This design was run with a modified .lib file in place of the original IHP SG13G2 PDK's. Gate delays, capacitances and power were changed (see the excerpt below), so these are not the results of the original IHP SG13G2. The PDK's .lef, .gds and wire RC files are unchanged.

--- src/rtl/tick_arbiter.sv ---
// Arbitrates a shared skip-counted tick generator among NREQ requesters; each grant gets a BURST of ticks.
// Define TICK_ARB_FIXED_PRIO_EN for fixed lowest-index priority instead of round-robin.
module tick_arbiter #(
   parameter int unsigned NREQ  = 4,
   parameter int unsigned W     = 32,
   parameter int unsigned BURST = 8
) (
   input  logic              clk,
   input  logic              rst,
   input  logic [NREQ-1:0]   req,
   input  logic [NREQ*W-1:0] skip,
   output logic [NREQ-1:0]   gnt,
   output logic              tick,
   output logic [3:0]        tick_cnt,
   output logic              busy,
   output logic              done
);

   localparam int unsigned IW = (NREQ > 1) ? $clog2(NREQ) : 1;

   typedef enum logic [1:0] {IDLE, LOAD, RUN, RELEASE} state_t;

   state_t        state;
   logic [IW-1:0] win_q;
   logic [W-1:0]  skip_q;
   logic [W-1:0]  divider;
   logic [W-1:0]  skip_sel;

   logic [IW-1:0] start;
   logic [IW-1:0] cand;
   logic [IW-1:0] pick_idx;
   logic          pick_found;

`ifdef TICK_ARB_FIXED_PRIO_EN
   assign start = '0;
`else
   logic [IW-1:0] rr_ptr;

   // Round-robin pointer moves just past the winner when its grant is released
   always_ff @(posedge clk) begin
      if (!rst) begin
         rr_ptr <= '0;
      end else if (state == RELEASE) begin
         rr_ptr <= (win_q == IW'(NREQ - 1)) ? '0 : win_q + IW'(1);
      end
   end

   assign start = rr_ptr;
`endif

   // First requesting index at or after start, wrapping modulo NREQ
   always_comb begin
      pick_found = 1'b0;
      pick_idx   = '0;
      cand       = '0;
      for (int off = 0; off < int'(NREQ); off++) begin
         cand = IW'((int'(start) + off) % int'(NREQ));
         if (!pick_found && req[cand]) begin
            pick_found = 1'b1;
            pick_idx   = cand;
         end
      end
   end

   assign skip_sel = skip[int'(win_q)*W +: W];

   // Grant/burst sequencer; outputs are cleared on the way into RELEASE so the grant gap is two cycles
   always_ff @(posedge clk) begin
      if (!rst) begin
         state    <= IDLE;
         gnt      <= '0;
         tick     <= 1'b0;
         tick_cnt <= '0;
         busy     <= 1'b0;
         done     <= 1'b0;
         divider  <= '0;
         skip_q   <= '0;
         win_q    <= '0;
      end else begin
         tick <= 1'b0;
         done <= 1'b0;
         case (state)
            IDLE: begin
               if (pick_found) begin
                  win_q <= pick_idx;
                  gnt   <= NREQ'(1) << pick_idx;
                  busy  <= 1'b1;
                  state <= LOAD;
               end
            end
            LOAD: begin
               skip_q   <= skip_sel;
               divider  <= '0;
               tick_cnt <= '0;
               state    <= RUN;
            end
            RUN: begin
               // A completed burst takes precedence over a request dropped in the same cycle
               if (tick_cnt == 4'(BURST)) begin
                  done     <= 1'b1;
                  gnt      <= '0;
                  tick_cnt <= '0;
                  state    <= RELEASE;
               end else if (!req[win_q]) begin
                  gnt      <= '0;
                  tick_cnt <= '0;
                  state    <= RELEASE;
               end else if (divider == skip_q) begin
                  divider  <= '0;
                  tick     <= 1'b1;
                  tick_cnt <= tick_cnt + 4'd1;
               end else begin
                  divider  <= divider + W'(1);
               end
            end
            RELEASE: begin
               gnt      <= '0;
               tick_cnt <= '0;
               busy     <= 1'b0;
               state    <= IDLE;
            end
            default: begin
               state <= IDLE;
            end
         endcase
      end
   end

endmodule

--- config.mk ---
export PLATFORM = ihp-sg13g2
export DESIGN_NAME = tick_arbiter
export DESIGN_NICKNAME = d
export VERILOG_FILES = /design/src/rtl/tick_arbiter.sv
export SDC_FILE = /design/constraint.sdc
export NUM_CORES = 1
export LEC_CHECK = 0
export BUFFER_PORTS_ARGS = -buffer_cell sg13g2_buf_2
export CAP_MARGIN = 20
export CELL_PAD_IN_SITES_DETAIL_PLACEMENT = 1
export CELL_PAD_IN_SITES_GLOBAL_PLACEMENT = 2
export CORE_ASPECT_RATIO = 2
export CORE_MARGIN = 25
export CORE_UTILIZATION = 33
export CTS_BUF_LIST = sg13g2_buf_2
export DETAILED_ROUTE_END_ITERATION = 12
export LIB_FILES = /design/modified/sg13g2_stdcell_typ_1p20V_25C.lib
export PLACE_DENSITY = 0.88
export SLEW_MARGIN = 0
export SYNTH_ARGS = -nofsm -noshare
export SYNTH_HDL_FRONTEND = slang
export SYNTH_SLANG_ARGS = --single-unit
--- constraint.sdc ---
create_clock -name clk -period 1.1 [get_ports clk]
set_input_delay 0.055 -clock clk [delete_from_list [all_inputs] [get_ports clk]]
set_output_delay 0.055 -clock clk [all_outputs]
set_load 0.01 [all_outputs]
--- ihp-sg13g2_excerpts/config.mk ---
# Excerpt of ihp-sg13g2/config.mk
# The design's config.mk overrides what is set with ?=.
export DONT_USE_CELLS += \
sg13g2_lgcp_1 \
sg13g2_sighold \
sg13g2_slgcp_1 \
sg13g2_dfrbp_2
export IO_PLACER_V ?= Metal2
export IO_PLACER_H ?= Metal3
export MIN_ROUTING_LAYER    ?= Metal2
export MAX_ROUTING_LAYER    ?= Metal5
--- ihp-sg13g2_excerpts/tech.lef ---
# Excerpt of ihp-sg13g2/lef/sg13g2_tech.lef
LAYER Metal1
  TYPE ROUTING ;
  DIRECTION HORIZONTAL ;
  PITCH 0.42 ;
  WIDTH 0.16 ;
END Metal1
LAYER Metal2
  TYPE ROUTING ;
  DIRECTION VERTICAL ;
  PITCH 0.48 ;
  WIDTH 0.20 ;
END Metal2
LAYER Metal3
  TYPE ROUTING ;
  DIRECTION HORIZONTAL ;
  PITCH 0.42 ;
  WIDTH 0.20 ;
END Metal3
LAYER Metal4
  TYPE ROUTING ;
  DIRECTION VERTICAL ;
  PITCH 0.48 ;
  WIDTH 0.20 ;
END Metal4
LAYER Metal5
  TYPE ROUTING ;
  DIRECTION HORIZONTAL ;
  PITCH 0.42 ;
  WIDTH 0.20 ;
END Metal5
# Excerpt of ihp-sg13g2/lef/sg13g2_stdcell.lef
SITE CoreSite
  CLASS CORE ;
  SIZE 0.48 BY 3.78 ;
END CoreSite
--- ihp-sg13g2_excerpts/setRC.tcl ---
# Excerpt of ihp-sg13g2/setRC.tcl
# kohm/um and pF/um, for estimates until the routed wires are extracted.
set_layer_rc -layer Metal2 -resistance 2.53519E-03 -capacitance 1.69121E-04
set_layer_rc -layer Metal3 -resistance 1.54329E-03 -capacitance 1.82832E-04
set_layer_rc -layer Metal4 -resistance 6.31424E-04 -capacitance 1.66454E-04
set_layer_rc -layer Metal5 -resistance 6.84051E-04 -capacitance 8.57431E-05
set_wire_rc -signal -resistance 2.07259E-03 -capacitance 1.73072E-04
set_wire_rc -clock -resistance 2.48603E-03 -capacitance 1.44812E-04
--- ihp-sg13g2_excerpts/modified/cells.lib ---
/* modified .lib (not the original values) */
/* An excerpt, not the whole library; the values are the modified ones that the flow read. It holds,
   for a selection of cell families, the type with the most total area after synthesis of the first
   run. Some cells of the worst setup path after synthesis of the first run are included. Delay
   tables are given for some arcs of that path, cut to the rows and columns near its slews and
   loads. Where several tables fit an arc's edges, the slowest sets its delay; tables that set no
   delay on this path are left out. Further tables are examples, with their first few index points
   only. Everything else is left out. */
/* /design/modified/sg13g2_stdcell_typ_1p20V_25C.lib (modified) */
library (sg13g2_stdcell_typ_1p20V_25C) {
  delay_model : table_lookup;
  capacitive_load_unit (1,pf);
  leakage_power_unit : "1pW";
  time_unit : "1ns";
  voltage_unit : "1V";
  nom_voltage : 1.2;
  power_lut_template (POWER_7x7ds1) {
    variable_1 : input_transition_time;
    variable_2 : total_output_net_capacitance;
  }
  lu_table_template (TIMING_DELAY_7x7ds1) {
    variable_1 : input_net_transition;
    variable_2 : total_output_net_capacitance;
  }
  power_lut_template (passive_POWER_7x1ds1) {
    variable_1 : input_transition_time;
  }
  cell (sg13g2_a21oi_1) {
    area : 9.072;
    cell_leakage_power : 113.332;
    pin (Y) {
      direction : "output";
      function : "!((A1*A2)+B1)";
      max_capacitance : 0.3;
      timing () {
        related_pin : "A2";
        timing_sense : negative_unate;
        timing_type : combinational;
        cell_rise (TIMING_DELAY_7x7ds1) {
          index_1 ("0.0186, 0.0966, 0.174");
          index_2 ("0.001, 0.0234");
          values ( \
            "0.0434069, 0.147296", \
            "0.0656684, 0.173513", \
            "0.0791074, 0.195506" \
          );
        }
      }
    }
    pin (A1) {
      direction : "input";
      capacitance : 0.00373726;
      rise_capacitance : 0.00370254;
      fall_capacitance : 0.00377198;
    }
    pin (A2) {
      direction : "input";
      capacitance : 0.00378137;
      rise_capacitance : 0.00383882;
      fall_capacitance : 0.00372392;
    }
    pin (B1) {
      direction : "input";
      capacitance : 0.00356908;
      rise_capacitance : 0.00365651;
      fall_capacitance : 0.00348166;
    }
  }
  cell (sg13g2_and2_1) {
    area : 9.072;
    pin (X) {
      direction : "output";
      function : "(A*B)";
      max_capacitance : 0.3;
      timing () {
        related_pin : "A";
        timing_sense : positive_unate;
        timing_type : combinational;
        cell_fall (TIMING_DELAY_7x7ds1) {
          index_1 ("0.0186, 0.0966");
          index_2 ("0.001, 0.0234");
          values ( \
            "0.0428492, 0.0853465", \
            "0.0683525, 0.111909" \
          );
        }
      }
    }
    pin (A) {
      direction : "input";
      capacitance : 0.00355958;
      rise_capacitance : 0.00356212;
      fall_capacitance : 0.00355704;
    }
    pin (B) {
      direction : "input";
      capacitance : 0.00355057;
      rise_capacitance : 0.0036253;
      fall_capacitance : 0.00347584;
    }
  }
  cell (sg13g2_and4_1) {
    area : 14.5152;
    cell_leakage_power : 151.909;
    pin (X) {
      direction : "output";
      function : "(A*B*C*D)";
      max_capacitance : 0.3;
    }
    pin (A) {
      direction : "input";
      capacitance : 0.00331768;
      rise_capacitance : 0.00329896;
      fall_capacitance : 0.0033364;
    }
    pin (B) {
      direction : "input";
      capacitance : 0.00349411;
      rise_capacitance : 0.00354236;
      fall_capacitance : 0.00344583;
    }
    pin (C) {
      direction : "input";
      capacitance : 0.00348767;
      rise_capacitance : 0.00354896;
      fall_capacitance : 0.00342637;
    }
    pin (D) {
      direction : "input";
      capacitance : 0.00349881;
      rise_capacitance : 0.00357332;
      fall_capacitance : 0.00342429;
    }
  }
  cell (sg13g2_buf_1) {
    area : 7.2576;
    cell_leakage_power : 107.007;
    pin (X) {
      direction : "output";
      function : "A";
      max_capacitance : 0.3;
    }
    pin (A) {
      direction : "input";
      capacitance : 0.00289714;
      rise_capacitance : 0.00293469;
      fall_capacitance : 0.00285958;
    }
  }
  cell (sg13g2_buf_2) {
    area : 9.072;
    pin (X) {
      direction : "output";
      function : "A";
      max_capacitance : 0.6;
      timing () {
        related_pin : "A";
        timing_sense : positive_unate;
        timing_type : combinational;
        cell_rise (TIMING_DELAY_7x7ds1) {
          index_1 ("0.0186, 0.0966");
          index_2 ("0.001, 0.0468, 0.078, 0.1296");
          values ( \
            "0.0330803, 0.0744592, 0.100281, 0.142732", \
            "0.05517, 0.0971866, 0.12298, 0.165401" \
          );
        }
      }
    }
    pin (A) {
      direction : "input";
      capacitance : 0.00335265;
      rise_capacitance : 0.00340864;
      fall_capacitance : 0.00329667;
    }
  }
  cell (sg13g2_dfrbpq_1) {
    area : 48.9888;
    cell_leakage_power : 500.306;
    pin (Q) {
      direction : "output";
      function : "IQ";
      max_capacitance : 0.3;
      timing () {
        related_pin : "CLK";
        timing_sense : non_unate;
        timing_type : rising_edge;
        cell_rise (TIMING_DELAY_7x7ds1) {
          index_1 ("0.0186, 0.0966, 0.174");
          index_2 ("0.001, 0.0234");
          values ( \
            "0.0984766, 0.13958", \
            "0.122146, 0.163612", \
            "0.138318, 0.179707" \
          );
        }
      }
    }
    pin (CLK) {
      direction : "input";
      capacitance : 0.00423761;
      rise_capacitance : 0.00454311;
      fall_capacitance : 0.0038812;
      internal_power () {
        rise_power (passive_POWER_7x1ds1) {
          index_1 ("0.0186, 0.0966");
          values ( \
            "0.00839557, 0.00810198" \
          );
        }
      }
    }
    pin (D) {
      direction : "input";
      capacitance : 0.00217202;
      rise_capacitance : 0.00215658;
      fall_capacitance : 0.00218747;
    }
    pin (RESET_B) {
      direction : "input";
      capacitance : 0.00778259;
      rise_capacitance : 0.00779778;
      fall_capacitance : 0.00776992;
    }
    ff (IQ,IQN) {
      clear : "RESET_B'";
      clocked_on : "CLK";
      next_state : "D";
    }
  }
  cell (sg13g2_inv_1) {
    area : 5.4432;
    cell_leakage_power : 66.1534;
    pin (Y) {
      direction : "output";
      function : "!(A)";
      max_capacitance : 0.3;
      timing () {
        related_pin : "A";
        timing_sense : negative_unate;
        timing_type : combinational;
        cell_rise (TIMING_DELAY_7x7ds1) {
          index_1 ("0.0186, 0.0966, 0.174");
          index_2 ("0.001, 0.0234");
          values ( \
            "0.0106936, 0.0441464", \
            "0.0207134, 0.0662371", \
            "0.0257188, 0.0837356" \
          );
        }
      }
    }
    pin (A) {
      direction : "input";
      capacitance : 0.0040431;
      rise_capacitance : 0.00411607;
      fall_capacitance : 0.00397015;
    }
  }
  cell (sg13g2_mux4_1) {
    area : 38.1024;
    cell_leakage_power : 437.077;
    pin (X) {
      direction : "output";
      function : "(A0*(!S0*!S1))+(A1*(S0*!S1))+(A2*(!S0*S1))+(A3*(S0*S1))";
      max_capacitance : 0.3;
      timing () {
        related_pin : "S0";
        timing_sense : negative_unate;
        timing_type : combinational;
        when : "(A2 * !A3 * S1)";
        cell_fall (TIMING_DELAY_7x7ds1) {
          index_1 ("0.0966, 0.174");
          index_2 ("0.001, 0.0234");
          values ( \
            "0.215674, 0.290013", \
            "0.23891, 0.313168" \
          );
        }
      }
      internal_power () {
        related_pin : "S1";
        rise_power (POWER_7x7ds1) {
          index_1 ("0.0186, 0.0966");
          index_2 ("0.001, 0.0234");
          values ( \
            "0.00557735, 0.00580175", \
            "0.0057974, 0.0060692" \
          );
        }
      }
    }
    pin (A0) {
      direction : "input";
      capacitance : 0.00328323;
      rise_capacitance : 0.00333454;
      fall_capacitance : 0.00323193;
    }
    pin (A1) {
      direction : "input";
      capacitance : 0.00325649;
      rise_capacitance : 0.00330465;
      fall_capacitance : 0.00320835;
    }
    pin (A2) {
      direction : "input";
      capacitance : 0.00328164;
      rise_capacitance : 0.0033309;
      fall_capacitance : 0.00323237;
    }
    pin (A3) {
      direction : "input";
      capacitance : 0.00335452;
      rise_capacitance : 0.0034024;
      fall_capacitance : 0.00330662;
    }
    pin (S0) {
      direction : "input";
      capacitance : 0.00973356;
      rise_capacitance : 0.0116002;
      fall_capacitance : 0.00786694;
    }
    pin (S1) {
      direction : "input";
      capacitance : 0.0059213;
      rise_capacitance : 0.00598649;
      fall_capacitance : 0.0058561;
    }
  }
  cell (sg13g2_nand2_1) {
    area : 7.2576;
    cell_leakage_power : 90.1826;
    pin (Y) {
      direction : "output";
      function : "!(A*B)";
      max_capacitance : 0.3;
      timing () {
        related_pin : "A";
        timing_sense : negative_unate;
        timing_type : combinational;
        cell_fall (TIMING_DELAY_7x7ds1) {
          index_1 ("0.0186, 0.0966");
          index_2 ("0.001, 0.0234");
          values ( \
            "0.020803, 0.085658", \
            "0.0365225, 0.114263" \
          );
        }
      }
      internal_power () {
        related_pin : "B";
        rise_power (POWER_7x7ds1) {
          index_1 ("0.0186, 0.0966");
          index_2 ("0.001, 0.0234");
          values ( \
            "0.00111253, 0.00119667", \
            "0.00102552, 0.00111903" \
          );
        }
      }
    }
    pin (A) {
      direction : "input";
      capacitance : 0.00328996;
      rise_capacitance : 0.00333751;
      fall_capacitance : 0.00324241;
    }
    pin (B) {
      direction : "input";
      capacitance : 0.00339506;
      rise_capacitance : 0.00352947;
      fall_capacitance : 0.00326063;
    }
  }
  cell (sg13g2_nor2_1) {
    area : 7.2576;
    cell_leakage_power : 92.0451;
    pin (Y) {
      direction : "output";
      function : "!(A+B)";
      max_capacitance : 0.3;
      timing () {
        related_pin : "A";
        timing_sense : negative_unate;
        timing_type : combinational;
        cell_rise (TIMING_DELAY_7x7ds1) {
          index_1 ("0.0186, 0.0966");
          index_2 ("0.001, 0.0234");
          values ( \
            "0.0390115, 0.160813", \
            "0.0610179, 0.189757" \
          );
        }
      }
    }
    pin (A) {
      direction : "input";
      capacitance : 0.00386166;
      rise_capacitance : 0.00382547;
      fall_capacitance : 0.00389786;
    }
    pin (B) {
      direction : "input";
      capacitance : 0.00370721;
      rise_capacitance : 0.00380082;
      fall_capacitance : 0.00361358;
    }
  }
  cell (sg13g2_o21ai_1) {
    area : 9.072;
    cell_leakage_power : 97.5128;
    pin (Y) {
      direction : "output";
      function : "!((A1+A2)*B1)";
      max_capacitance : 0.3;
      timing () {
        related_pin : "A1";
        timing_sense : negative_unate;
        timing_type : combinational;
        cell_rise (TIMING_DELAY_7x7ds1) {
          index_1 ("0.0186, 0.0966");
          index_2 ("0.001, 0.0234, 0.039");
          values ( \
            "0.0394365, 0.13194, 0.195281", \
            "0.0562555, 0.151059, 0.214566" \
          );
        }
      }
    }
    pin (A1) {
      direction : "input";
      capacitance : 0.00357384;
      rise_capacitance : 0.00367203;
      fall_capacitance : 0.00347566;
    }
    pin (A2) {
      direction : "input";
      capacitance : 0.00354104;
      rise_capacitance : 0.00373919;
      fall_capacitance : 0.00334288;
    }
    pin (B1) {
      direction : "input";
      capacitance : 0.00340221;
      rise_capacitance : 0.0034976;
      fall_capacitance : 0.00330682;
    }
  }
  cell (sg13g2_or4_1) {
    area : 14.5152;
    cell_leakage_power : 91.8407;
    pin (X) {
      direction : "output";
      function : "(A+B+C+D)";
      max_capacitance : 0.3;
      timing () {
        related_pin : "B";
        timing_sense : positive_unate;
        timing_type : combinational;
        cell_fall (TIMING_DELAY_7x7ds1) {
          index_1 ("0.0186, 0.0966");
          index_2 ("0.001, 0.0234");
          values ( \
            "0.163192, 0.241432", \
            "0.187066, 0.265447" \
          );
        }
      }
    }
    pin (A) {
      direction : "input";
      capacitance : 0.00320893;
      rise_capacitance : 0.00322526;
      fall_capacitance : 0.0031926;
    }
    pin (B) {
      direction : "input";
      capacitance : 0.00309647;
      rise_capacitance : 0.00313999;
      fall_capacitance : 0.00305295;
    }
    pin (C) {
      direction : "input";
      capacitance : 0.00305584;
      rise_capacitance : 0.00311906;
      fall_capacitance : 0.00299264;
    }
    pin (D) {
      direction : "input";
      capacitance : 0.00295404;
      rise_capacitance : 0.00308335;
      fall_capacitance : 0.00282473;
    }
  }
  cell (sg13g2_tiehi) {
    area : 7.2576;
    cell_leakage_power : 46.4529;
    pin (L_HI) {
      direction : "output";
      function : "1";
    }
  }
  cell (sg13g2_xor2_1) {
    area : 14.5152;
    cell_leakage_power : 216.236;
    pin (X) {
      direction : "output";
      function : "(A^B)";
      max_capacitance : 0.3;
      timing () {
        related_pin : "A";
        timing_sense : non_unate;
        timing_type : combinational;
        cell_rise (TIMING_DELAY_7x7ds1) {
          index_1 ("0.0186, 0.0966");
          index_2 ("0.001, 0.0234, 0.039");
          values ( \
            "0.0317121, 0.10296, 0.151758", \
            "0.0471634, 0.120834, 0.169791" \
          );
        }
      }
    }
    pin (A) {
      direction : "input";
      capacitance : 0.00597508;
      rise_capacitance : 0.0060462;
      fall_capacitance : 0.00590396;
    }
    pin (B) {
      direction : "input";
      capacitance : 0.00534103;
      rise_capacitance : 0.00542544;
      fall_capacitance : 0.00525663;
    }
  }
}
Results with the modified .lib:
# --- Use of the excerpt's cells after synthesis of the first run ---
synth_cell_usage:
  columns: ["lib_cell", "count", "total_area_um2"]
  rows:
  - ["dfrbpq_1", 81, 3968.1]
  - ["mux4_1", 33, 1257.4]
  - ["nand2_1", 92, 667.7]
  - ["xor2_1", 39, 566.1]
  - ["a21oi_1", 53, 480.8]
  - ["nor2_1", 44, 319.3]
  - ["buf_1", 29, 210.5]
  - ["inv_1", 23, 125.2]
  - ["and4_1", 6, 87.1]
  - ["o21ai_1", 9, 81.6]
  - ["or4_1", 3, 43.5]
  - ["and2_1", 4, 36.3]
  - ["buf_2", 4, 36.3]
  - ["tiehi", 1, 7.3]
  - ["types not in the excerpt (15)", 108, 1242.8]
  - ["all cells", 529, 9130.0]

# --- Cell delays on the worst setup path before layout of the first run ---
# No wires, ideal clock.
synth_launch:
  path_type: "reg-to-reg"
  launch_clock_arrival_ns: 0.0000
synth_path_arcs:
  columns: ["lib_cell", "arc", "edge_in_out", "in_slew_ns", "fanout", "load_cap_pF", "cell_delay_ns", "t_out_ns"]
  rows:
  - ["dfrbpq_1", "CLK to Q", "rise to rise", 0.0000, 1, 0.0034, 0.0972, 0.0972]
  - ["buf_2", "A to X", "rise to rise", 0.0166, 9, 0.0784, 0.1000, 0.1973]
  - ["mux4_1", "S0 to X", "rise to fall", 0.0991, 3, 0.0102, 0.2470, 0.4443]
  - ["and2_1", "A to X", "fall to fall", 0.0558, 5, 0.0170, 0.0856, 0.5300]
  - ["a21oi_1", "A2 to Y", "fall to rise", 0.0472, 1, 0.0034, 0.0629, 0.5929]
  - ["buf_2", "A to X", "rise to rise", 0.0478, 9, 0.0321, 0.0696, 0.6625]
  - ["nand2_1", "A to Y", "rise to fall", 0.0448, 7, 0.0218, 0.0904, 0.7529]
  - ["or4_1", "B to X", "fall to fall", 0.0923, 1, 0.0037, 0.1953, 0.9482]
  - ["a21oi_1", "A2 to Y", "fall to rise", 0.0403, 1, 0.0022, 0.0550, 1.0032]
synth_path_end:
  arrival_time_ns: 1.0032
  t_required_ns: 1.0226
  path_slack_ns: 0.0194

Results with the modified .lib:
==> results of run 1 <==
sequential cells by signal, summed over array words and instances (netlist names):
name      cells
divider      32
rr_ptr        2
tick          1
skip_q       32
tick_cnt      4
done          1
gnt           4
state         2
win_q         2
busy          1
layout by cell type, fill, tap and decap left out, types with 6 or more instances in the layout:
cell type and n:
buf_2 171, nand2_1 92, tiehi 81, dfrbpq_1 76, buf_1 70, a21oi_1 51
nor2_1 44, xor2_1 39, inv_1 38, mux4_1 33, xnor2_1 22, nor4_2 16
nand3_1 13, nand4_1 12, nor3_1 12, o21ai_1 9, nor4_1 7, buf_4 7
and4_1 6, nand2b_1 6
what timing repair did:
action,CTS,global route
pin swaps,0,6
hold buffers,1,0
gates resized for setup,4,27
setup buffers,0,3
setup endpoints to repair,4,21
endpoints found under the hold margin,3,0
worst max-delay path, stage by stage (launching register included):
cell and delay, ns:
dfrbpq_1 0.14, xor2_1 0.07, nor4_2 0.17, buf_1 0.08, nand4_1 0.09, buf_2 0.07, nor4_2 0.12, buf_1 0.06
mux2_1 0.14, a21oi_1 0.05
report_power, final:
part	internal, uW	switching, uW	total, uW
combinational	400	659	1060
sequential	3150	66.2	3210
clock	201	928	1130
synth_stat cells (2+ instances only):
master    number
a22oi_1        2
xnor2_1       22
nor2_1        44
nand3_1       13
and3_1         2
nor4_1        22
nand3b_1       3
a221oi_1       2
buf_2          4
buf_1         29
xor2_1        39
o21ai_1        9
a21o_1         4
mux2_1         2
and2_1         4
dfrbpq_1      81
nand2b_1       6
mux4_1        33
nor3_1        12
nand4_1       12
nor2b_1        4
inv_1         23
nand2_1       92
and4_1         6
or4_1          3
a21oi_1       53
layout make-up:
cell class / instances / area, um^2 / share of cell area (%)
timing repair buffer: 234 / 2070 / 17.32
inverter: 23 / 125.2 / 1.047
clock inverter: 15 / 81.65 / 0.6831
tie: 81 / 587.9 / 4.918
multi-input combinational: 391 / 4957 / 41.47
sequential: 81 / 3977 / 33.27
clock buffer: 17 / 154.2 / 1.290
layer usage:
| layer | part of all wire [%] | GRT usage [%] | vias up |
|---|---|---|---|
| Metal2 | 57 | 18.85 | 2192 |
| Metal3 | 41 | 9.865 | 74 |
| Metal1 | - | - | 2494 |
| Metal5 | 0 | 0 | - |
| Metal4 | 2.4 | 0.04697 | 0 |
worst paths after layout:
check                endpoint  slack, ns  depth (start not counted)
setup reg to reg  tick_cnt[3]       0.04                          9
setup / recovery  tick_cnt[3]       0.04                          9
hold / removal     skip_q[26]       0.11                          4
hold reg to reg        gnt[0]       0.20                          2
logic make-up (layout without fill, tap and decap cells):
group | count (synthesis) | count (layout) | share of synthesized area, %
AOI/OAI and AO/OA | 70 | 70 | 7.273
xor gates and xnor gates | 61 | 61 | 9.698
buffers and inverters | 56 | 289 | 4.074
DFF | 81 | 81 | 43.46
muxes | 35 | 35 | 14.17
other | 1 | 81 | 0.07949
and+or+nand+nor | 225 | 225 | 21.24
per-stage QoR:
| step | std cells | setup TNS [ns] | worst slack, ns | util [%] |
|---|---|---|---|---|
| 2_1_floorplan | 609 | 0 | 0.01942 | - |
| 3_3_place_gp | 806 | -0.07831 | -0.07551 | 42.50 |
| 3_5_place_dp | 806 | -0.05187 | -0.04204 | 42.50 |
| 4_1_cts | 839 | 0 | 0.005067 | 43.59 |
| 5_1_grt | 842 | -0.02222 | -0.02194 | 44.26 |
| 6_report | 842 | 0 | 0.03847 | 44.26 |
==> results by group, run 1 <==
Synthesis
  • Register area share after synthesis: a little over two fifths
  • Synthesized area: 9130 um^2
  • Post-synth top flop: dfrbpq_1
  • Yosys cell types: 29
  • Syn avg cell area: 17.26 um^2
  • Synth warn: 1
  • Largest cells by area after synthesis: dfrbpq_1 (43%), mux4_1 (14%), nand2_1 (7.3%), xor2_1 (6.2%), a21oi_1 (5.3%)
  • Top cell type's share of synthesized area: 43.46%
  • Seq cells post-synth: a little over 80
  • Synth area leader: dfrbpq_1
  • Syn Inst Count: 529

Clock network
  • Clk slew on worst S/H paths: 0.06 ns
  • Worst skew pair latency: 0.22 ns
  • TritonCTS Sinks: 81
  • Clock root cell: buf_2
  • TritonCTS clock tree: built
  • H-tree depth: 4
  • Maximum clock insertion buffer count: 2
  • TritonCTS buffer count: 17

Placement
  • Area after DPL: 11480 um^2
  • GP Congestion: 0.5902
  • Port bufs: 144
  • Dpl hpwl: 20.82 mm

Floorplanning
  • Die span in y: around 290 um
  • Core box area: ~27000 um^2
  • IO Count: 145
  • Rows: just over 60
  • # Taps: 0
  • Initial Utilization: between 30% and 40%
  • Die X: 167.6 um
  • Die area: 47810 um^2

STA
  • Fmax: 942.0 MHz
  • Tmin final: 1.062 ns
  • Normalized max-slew margin: 89.12%
  • WHS: between 0.1 and 0.15 ns
  • Period utilisation layout: between 90 and 100%
  • Hold Vio Cnt, Final: 0
  • Unrepaired setup endpoints after global routing: yes
  • Slew of the pin with the lowest slew margin: 0.2729 ns
  • Clock Skew: 0.009209 ns
  • Setup violators final: 0
  • Pins over their fanout limit: 1
  • Fin. max-slew vios: 0

Global routing
  • Vias in the first global route: ~5100
  • Total congestion overflow: 0
  • Initial antenna violation count: 0
  • First-pass GRT wire length: about 37 mm
  • Total GRT Usage: 6.930%
  • Largest net degree at the start of global routing: 17

Run
  • Max Cap Viol: 0

Worst hold path
  • Min-Delay Path Class: input port to flop
  • Min-Delay Startpoint: skip[26]

Power
  • Pwr dens: 451.9 nW/um^2
  • Power consumption: 5401 uW
  • Pleak: 0.7485 uW
  • VDD IR max: between 6000 and 7000 uV

Drt
  • Metal4 wire len: a little under 600 um
  • DR iter-0 viols: 293
  • Routed wl Metal3: between 9 and 10 mm
  • Number of vias per cell: 5.653
  • WL final: 24.44 mm
  • Via count of the routed design: 4760
  • Total iterations of the first detailed-routing run: 4
  • Post-route ant nets: 0
  • WL Metal2: 13.92 mm
  • DRC: 0
  • WL/cell: ~29 um

Setup path
  • CP Class: flop to flop
  • Worst reg2reg startpoint: divider[13]
  • Critical path startpoint category: flop
  • Data arrival, critical path: ~1.2 ns
  • Nature of the critical path endpoint: flop
  • CP Launch Point: divider[13]
  • CP Data Required Time: roughly 1.3 ns
  • Worst-path maximum fanout: 3

Layout
  • Antenna Cells: 0
  • Layout area overhead: 30.92%
  • Final #Nets: 963
  • Fin area: 11950 um^2
  • Fillers: 1976
  • Share of cells above drive strength 1: 24.11%

Run status
  • Violated checks: fanout limit
  • Status: complete, but fails checks
No activity file was read; power rests on OpenSTA's default activity.
==> inputs of run 2 (changes only) <==
- CELL_PAD_IN_SITES_DETAIL_PLACEMENT: 1 -> default
- CELL_PAD_IN_SITES_GLOBAL_PLACEMENT: 2 -> default
- CORE_ASPECT_RATIO: 2 -> default
- CORE_UTILIZATION: 33 -> 50
- PLACE_DENSITY: 0.88 -> 0.87
Results with the modified .lib:
==> run 2 against run 1 <==
Compared with the run above:
- the flow still finishes with violations (fanout limit)
- register-to-register slack barely moved
- die area shrank 28%
- sequential share of layout area rose by 0.52 points
- via count rose by 1.8%
- global-route usage rose by 1.8 points
- routed wire length is 8.0% lower
- clock power decreased by 4%
- power decreased by 1.3%
- critical path depth shrank 1
==> results by group, run 2 (synthesis gave the netlist of run 1 again) <==
Setup path
  • WP depth: 8 (was 9)
  • Nature of the critical path endpoint: flop (unchanged)
  • Crit-path cells: xor2_1 -> nor4_2 -> buf_1 -> nand4_1 -> o21ai_1 -> buf_1 -> a21oi_1 -> a21o_1 (was xor2_1 -> nor4_2 -> buf_1 -> nand4_1 -> buf_2 -> nor4_2 -> buf_1 -> mux2_1 -> a21oi_1)
  • Max stage delay cell, worst path: o21ai_1 (was nor4_2)
  • CP Class: flop to flop (unchanged)
  • Reg2Reg Setup Slack: 0.03 ns (was 0.04 ns)
  • Worst r2r dst: divider[28] (was tick_cnt[3])
  • CP Data Required Time: 1.23 ns (was 1.25 ns)
  • CP dominant cell by count: buf_1
  • Delay-heaviest family, CP: compound AO/OA/AOI/OAI gates (was simple AND/OR/NAND/NOR gates)
  • Worst-path maximum fanout: 4 (was 3)
  • Data arrival, critical path: 1.20 ns (was 1.21 ns)
  • R2R depth: 8 (was 9)
  • Worst path max stage delay: 0.21 ns (was 0.17 ns)
  • Worst reg2reg startpoint: divider[16] (was divider[13])
  • Critical path startpoint category: flop (unchanged)
  • Sum of buffers and inverters on the critical path: 2 (was 3)

STA
  • Period utilisation layout: 96.94% (was 96.50%)
  • WHS: 0.1281 ns (was 0.1138 ns)
  • Unrepaired setup endpoints after global routing: yes (unchanged)
  • Normalized max-slew margin: 89.25% (was 89.12%)
  • Setup violators final: 0 (unchanged)
  • Clock Skew: 0.009586 ns (was 0.009209 ns)
  • Tmin final: 1.066 ns (was 1.062 ns)
  • Setup Total Neg Slack: 0 ns (unchanged)
  • Fin. max-slew vios: 0 (unchanged)
  • Pins over their fanout limit: 1 (unchanged)
  • Fmax: 937.8 MHz (was 942.0 MHz)
  • Slew of the pin with the lowest slew margin: 0.2695 ns (was 0.2729 ns)
  • Hold Vio Cnt, Final: 0 (unchanged)

Layout
  • Most frequent cells in the layout: buf_2 (173), nand2_1 (92), tiehi (81) (was buf_2 (171), nand2_1 (92), tiehi (81))
  • Util after Layout: 66.07% (was 44.26%)
  • Fin area: 11750 um^2 (was 11950 um^2)
  • Largest registers: divider x32, skip_q x32 (unchanged)
  • Most common cell after layout, fill and taps aside: buf_2 (unchanged)
  • Layout area overhead: 28.68% (was 30.92%)
  • Share of cells above drive strength 1: 23.07% (was 24.11%)
  • Final #Nets: 949 (was 963)
  • Antenna Cells: 0 (unchanged)
  • Fillers: 820 (was 1976)

Clock network
  • Clk slew on worst S/H paths: 0.05 ns (was 0.06 ns)
  • Maximum clock insertion buffer count: 2 (unchanged)
  • TritonCTS clock tree: built (unchanged)
  • Clock root cell: buf_2 (unchanged)
  • TritonCTS Sinks: 81 (unchanged)
  • TritonCTS buffer count: 17 (unchanged)
  • Worst skew pair latency: 0.21 ns (was 0.22 ns)
  • H-tree depth: 4 (unchanged)

Worst hold path
  • Min-Delay Startpoint: req[3] (was skip[26])
  • Hold EP: win_q[1] (was skip_q[26])
  • Hold Crit Depth: 5 (was 4)
  • Min-Delay Path Class: input port to flop (unchanged)

Floorplanning
  • Die area: 34270 um^2 (was 47810 um^2)
  • Core box area: 17780 um^2 (was 27010 um^2)
  • Initial Utilization: 51.35% (was 33.81%)
  • # Taps: 0 (unchanged)
  • Rows: 35 (was 61)
  • IO Count: 145 (unchanged)
  • Die X: 185.1 um (was 167.6 um)
  • Die span in y: 185.1 um (was 285.2 um)

Global routing
  • Largest net degree at the start of global routing: 17 (unchanged)
  • Total GRT Usage: 8.685% (was 6.930%)
  • First-pass GRT wire length: 33.20 mm (was 36.78 mm)
  • Total congestion overflow: 0 (unchanged)
  • Initial antenna violation count: 0 (unchanged)
  • Vias in the first global route: 4909 (was 5095)

Drt
  • Post-route ant nets: 0 (unchanged)
  • WL final: 22.48 mm (was 24.44 mm)
  • DRC: 0 (unchanged)
  • WL Metal2: 11.39 mm (was 13.92 mm)
  • DR iter-0 viols: 326 (was 293)
  • Routed wl Metal3: 9.946 mm (was 9.942 mm)
  • Number of vias per cell: 5.855 (was 5.653)
  • WL/cell: 27.14 um (was 29.03 um)
  • Metal4 wire len: 1.144 mm (was 578 um)
  • Via count of the routed design: 4848 (was 4760)
  • Total iterations of the first detailed-routing run: 5 (was 4)

Power
  • Pleak: 0.3858 uW (was 0.7485 uW)
  • VDD IR max: 4688 uV (was 6242 uV)
  • Pwr dens: 453.8 nW/um^2 (was 451.9 nW/um^2)
  • Power consumption: 5332 uW (was 5401 uW)

Run status
  • Status: complete, but fails checks (unchanged)
  • Violated checks: fanout limit (unchanged)

Placement
  • GP Congestion: 0.6132 (was 0.5902)
  • Area after DPL: 11310 um^2 (was 11480 um^2)
  • Port bufs: 144 (unchanged)
  • Dpl hpwl: 18.78 mm (was 20.82 mm)

Run
  • Max Cap Viol: 0 (unchanged)
-- run 2: stage by stage --
stage / std cells / setup WS (ns)
after floorplan: 609 / 0.01942
after global placement: 792 / -0.01529
after detailed placement: 792 / -0.0004790
after CTS: 825 / 0.004617
after global routing: 828 / -0.02289
final: 828 / 0.03366
-- run 2: power breakdown --
group	total (uW)	internal, uW	switching (uW)
registers	3220	3150	72.1
clock network	1090	202	885
logic	1030	383	643
-- run 2: metal layers --
metal	up-vias	part of all wire (%)	GRT usage, %
Metal5	-	0	0
Metal4	0	5.1	0.3038
Metal3	175	44	13.79
Metal2	2216	51	21.53
Metal1	2457	-	-
-- run 2: worst reg2reg max path, stage delays in order (launching register included) --
cell and delay, ns:
dfrbpq_1 0.16, xor2_1 0.06, nor4_2 0.14, buf_1 0.07, nand4_1 0.16, o21ai_1 0.21, buf_1 0.09, a21oi_1 0.03
a21o_1 0.08
-- run 2: area by class of cell --
| class | count | area, um^2 | share of cell area, % |
|---|---|---|---|
| multi-input cells | 391 | 4941 | 42.05 |
| inverters | 23 | 125.2 | 1.066 |
| clock inverters | 15 | 81.65 | 0.6950 |
| tie cells | 81 | 587.9 | 5.004 |
| repair buffers | 220 | 1889 | 16.08 |
| flip-flops and latches | 81 | 3970 | 33.79 |
| clock buffers | 17 | 154.2 | 1.313 |
-- run 2: how the worst max path moves through the flow --
| stage | start | end | slack [ns] |
|---|---|---|---|
| finish | divider[16] | divider[28] | 0.03 |
| global route | win_q[0] | divider[9] | -0.02 |
| CTS | divider[14] | tick_cnt[3] | 0.005 |
| detailed placement | divider[14] | tick_cnt[3] | -0.0005 |
| global placement | divider[14] | tick_cnt[3] | -0.02 |
| floorplan | win_q[0] | gnt[0] | 0.02 |
-- run 2: what timing repair did --
item / CTS / global route
hold endpoints to repair: 3 / 0
hold buffers: 1 / 0
setup buffers: 0 / 3
pin swaps: 0 / 4
gates resized for setup: 1 / 17
setup endpoints to repair: 1 / 32
==> inputs of run 3 (changes only) <==
- BUFFER_PORTS_ARGS: -buffer_cell sg13g2_buf_2 -> -buffer_cell sg13g2_buf_4
Results with the modified .lib:
==> run 3 against run 2 <==
Compared with the run above:
- the run still ends with fanout limit unresolved
- utilization increased by 4.6 points
- non-clock buffer count increased by 7
- hold slack got worse by 0.010 ns
- routed wire length increased by 1.7%
- critical path depth increased by 1
- critical endpoint is now divider[14]
==> results by group, run 3 (synthesis gave the netlist of run 1 again) <==
Placement
  • Worst slack, placed: -0.01187 ns (was -0.0004790 ns)
  • Dpl hpwl: 19.19 mm (was 18.78 mm)
  • Area after DPL: 12130 um^2 (was 11310 um^2)
  • GP Congestion: 0.6011 (was 0.6132)
  • Port bufs: 144 (unchanged)

Setup path
  • Nature of the critical path endpoint: flop (unchanged)
  • CP Data Required Time: 1.24 ns (was 1.23 ns)
  • Crit-path cells: xor2_1 -> nor4_2 -> buf_1 -> and4_1 -> a21oi_1 -> o21ai_1 -> buf_4 -> buf_2 -> nor2_1 (was xor2_1 -> nor4_2 -> buf_1 -> nand4_1 -> o21ai_1 -> buf_1 -> a21oi_1 -> a21o_1)
  • Reg2Reg Setup Slack: 0.06 ns (was 0.03 ns)
  • Critical path startpoint category: flop (unchanged)
  • Worst path max stage delay: 0.17 ns (was 0.21 ns)
  • Max stage delay cell, worst path: and4_1 (was o21ai_1)
  • Data arrival, critical path: 1.18 ns (was 1.20 ns)
  • Delay-heaviest family, CP: simple AND/OR/NAND/NOR gates (was compound AO/OA/AOI/OAI gates)
  • Sum of buffers and inverters on the critical path: 3 (was 2)
  • Worst-path maximum fanout: 8 (was 4)
  • CP Class: flop to flop (unchanged)

Layout
  • Util after Layout: 70.62% (was 66.07%)
  • Most common cell after layout, fill and taps aside: buf_4 (was buf_2)
  • Antenna Cells: 0 (unchanged)
  • Final #Nets: 956 (was 949)
  • Share of cells above drive strength 1: 22.16% (was 23.07%)
  • Layout area overhead: 37.54% (was 28.68%)
  • Largest registers: divider x32, skip_q x32 (unchanged)
  • Fin area: 12560 um^2 (was 11750 um^2)
  • Most frequent cells in the layout: buf_4 (145), nand2_1 (92), dfrbpq_1 (81), tiehi (81), buf_1 (71) (was buf_2 (173), nand2_1 (92), tiehi (81))

Run status
  • Violated checks: fanout limit (unchanged)
  • Status: complete, but fails checks (unchanged)

STA
  • Setup violators final: 0 (unchanged)
  • Unrepaired setup endpoints after global routing: yes (unchanged)
  • Hold Vio Cnt, Final: 0 (unchanged)
  • Pins over their fanout limit: 1 (unchanged)
  • Min setup slack post-route: 0.05603 ns (was 0.03366 ns)
  • Clock Skew: 0.01062 ns (was 0.009586 ns)
  • Period utilisation layout: 94.91% (was 96.94%)
  • Normalized max-slew margin: 89.42% (was 89.25%)
  • WHS: 0.1178 ns (was 0.1281 ns)
  • Fin. max-slew vios: 0 (unchanged)
  • Slew of the pin with the lowest slew margin: 0.2652 ns (was 0.2695 ns)
  • Fmax: 957.9 MHz (was 937.8 MHz)
  • Tmin final: 1.044 ns (was 1.066 ns)

Drt
  • Post-route ant nets: 0 (unchanged)
  • WL final: 22.85 mm (was 22.48 mm)
  • DR iter-0 viols: 292 (was 326)
  • DRC: 0 (unchanged)
  • Via count of the routed design: 4840 (was 4848)
  • WL/cell: 27.37 um (was 27.14 um)
  • Number of vias per cell: 5.796 (was 5.855)
  • Total iterations of the first detailed-routing run: 5 (unchanged)

Floorplanning
  • IO Count: 145 (unchanged)
  • # Taps: 0 (unchanged)
  • Die X: 185.1 um (unchanged)
  • Rows: 35 (unchanged)
  • Die area: 34270 um^2 (unchanged)
  • Initial Utilization: 51.35% (unchanged)
  • Die span in y: 185.1 um (unchanged)
  • Core box area: 17780 um^2 (unchanged)

Clock network
  • Clock root cell: buf_2 (unchanged)
  • TritonCTS clock tree: built (unchanged)
  • Worst skew pair latency: 0.22 ns (was 0.21 ns)
  • TritonCTS Sinks: 81 (unchanged)
  • TritonCTS buffer count: 17 (unchanged)
  • H-tree depth: 4 (unchanged)
  • Clk slew on worst S/H paths: 0.05 ns (about the same)
  • Maximum clock insertion buffer count: 2 (unchanged)

Global routing
  • GR Layer Usage Metal4: 0.4754% (was 0.3038%)
  • Total congestion overflow: 0 (unchanged)
  • Metal2 Usage GRT: 22.03% (was 21.53%)
  • First-pass GRT wire length: 34.95 mm (was 33.20 mm)
  • Global routing usage on Metal3: 14.83% (was 13.79%)
  • Vias in the first global route: 5083 (was 4909)
  • Layer carrying the most global-route usage: Metal2 (unchanged)
  • Total GRT Usage: 9.128% (was 8.685%)
  • Largest net degree at the start of global routing: 17 (unchanged)
  • Initial antenna violation count: 0 (unchanged)

Power
  • VDD IR max: 5108 uV (was 4688 uV)
  • Pleak: 0.3597 uW (was 0.3858 uW)
  • Pwr dens: 429.9 nW/um^2 (was 453.8 nW/um^2)

Worst hold path
  • Min-Delay Path Class: input port to flop (unchanged)

Run
  • Max Cap Viol: 0 (unchanged)
-- run 3: changes by cell type in the layout (fill, tap and decap cells not counted), sizes merged --
cell,delta
buf,+7
-- run 3: tightest hold or removal path: cells and delay by family --
family                 cells  cell delay [ns]
and+or+nand+nor            1             0.03
buffers and inverters      2             0.07
AOI/OAI and AO/OA          2             0.16
-- run 3: routing by layer --
layer   wire length, um  share of wire [%]
Metal2            11450                 50
Metal4             1033                4.5
Metal3            10370                 45
Metal5                0                  0
-- run 3: worst paths after layout --
check / start / end / depth (start not counted)
worst min register to register: gnt[3] / gnt[3] / 2
worst min-delay path: req[3] / win_q[1] / 5
worst max-delay path: divider[15] / divider[14] / 9
worst max register to register: divider[15] / divider[14] / 9
-- run 3: metrics by stage --
step / power (uW) / std cells / setup TNS (ns)
6_report: 5398 / 835 / 0
5_1_grt: 5633 / 835 / -0.01124
4_1_cts: 5382 / 830 / 0
3_5_place_dp: 4287 / 797 / -0.01187
3_3_place_gp: 4248 / 797 / 0
2_1_floorplan: 3881 / 609 / 0
-- run 3: cell type report --
cell class                      instances  area (um^2)
Inverter                               23        125.2
Sequential cell                        81         3968
Clock inverter                         15        81.65
Timing Repair Buffer                  227         2727
Multi-Input combinational cell        391         4913
Fill cell                             793         5224
Tie cell                               81        587.9
Clock buffer                           17        154.2
-- run 3: what timing repair did --
| item | in CTS | in global routing |
|---|---|---|
| resized for setup | 2 | 10 |
| pin swaps | 1 | 5 |
| hold buffers | 1 | 0 |
| setup endpoints to repair | 2 | 28 |
| setup buffers | 0 | 5 |
| endpoints found under the hold margin | 3 | 0 |
-- run 3: power breakdown --
group / switching, uW / total [uW] / internal [uW]
clock: 903 / 1110 / 201
combinational: 632 / 1070 / 440
sequential: 74.2 / 3220 / 3150
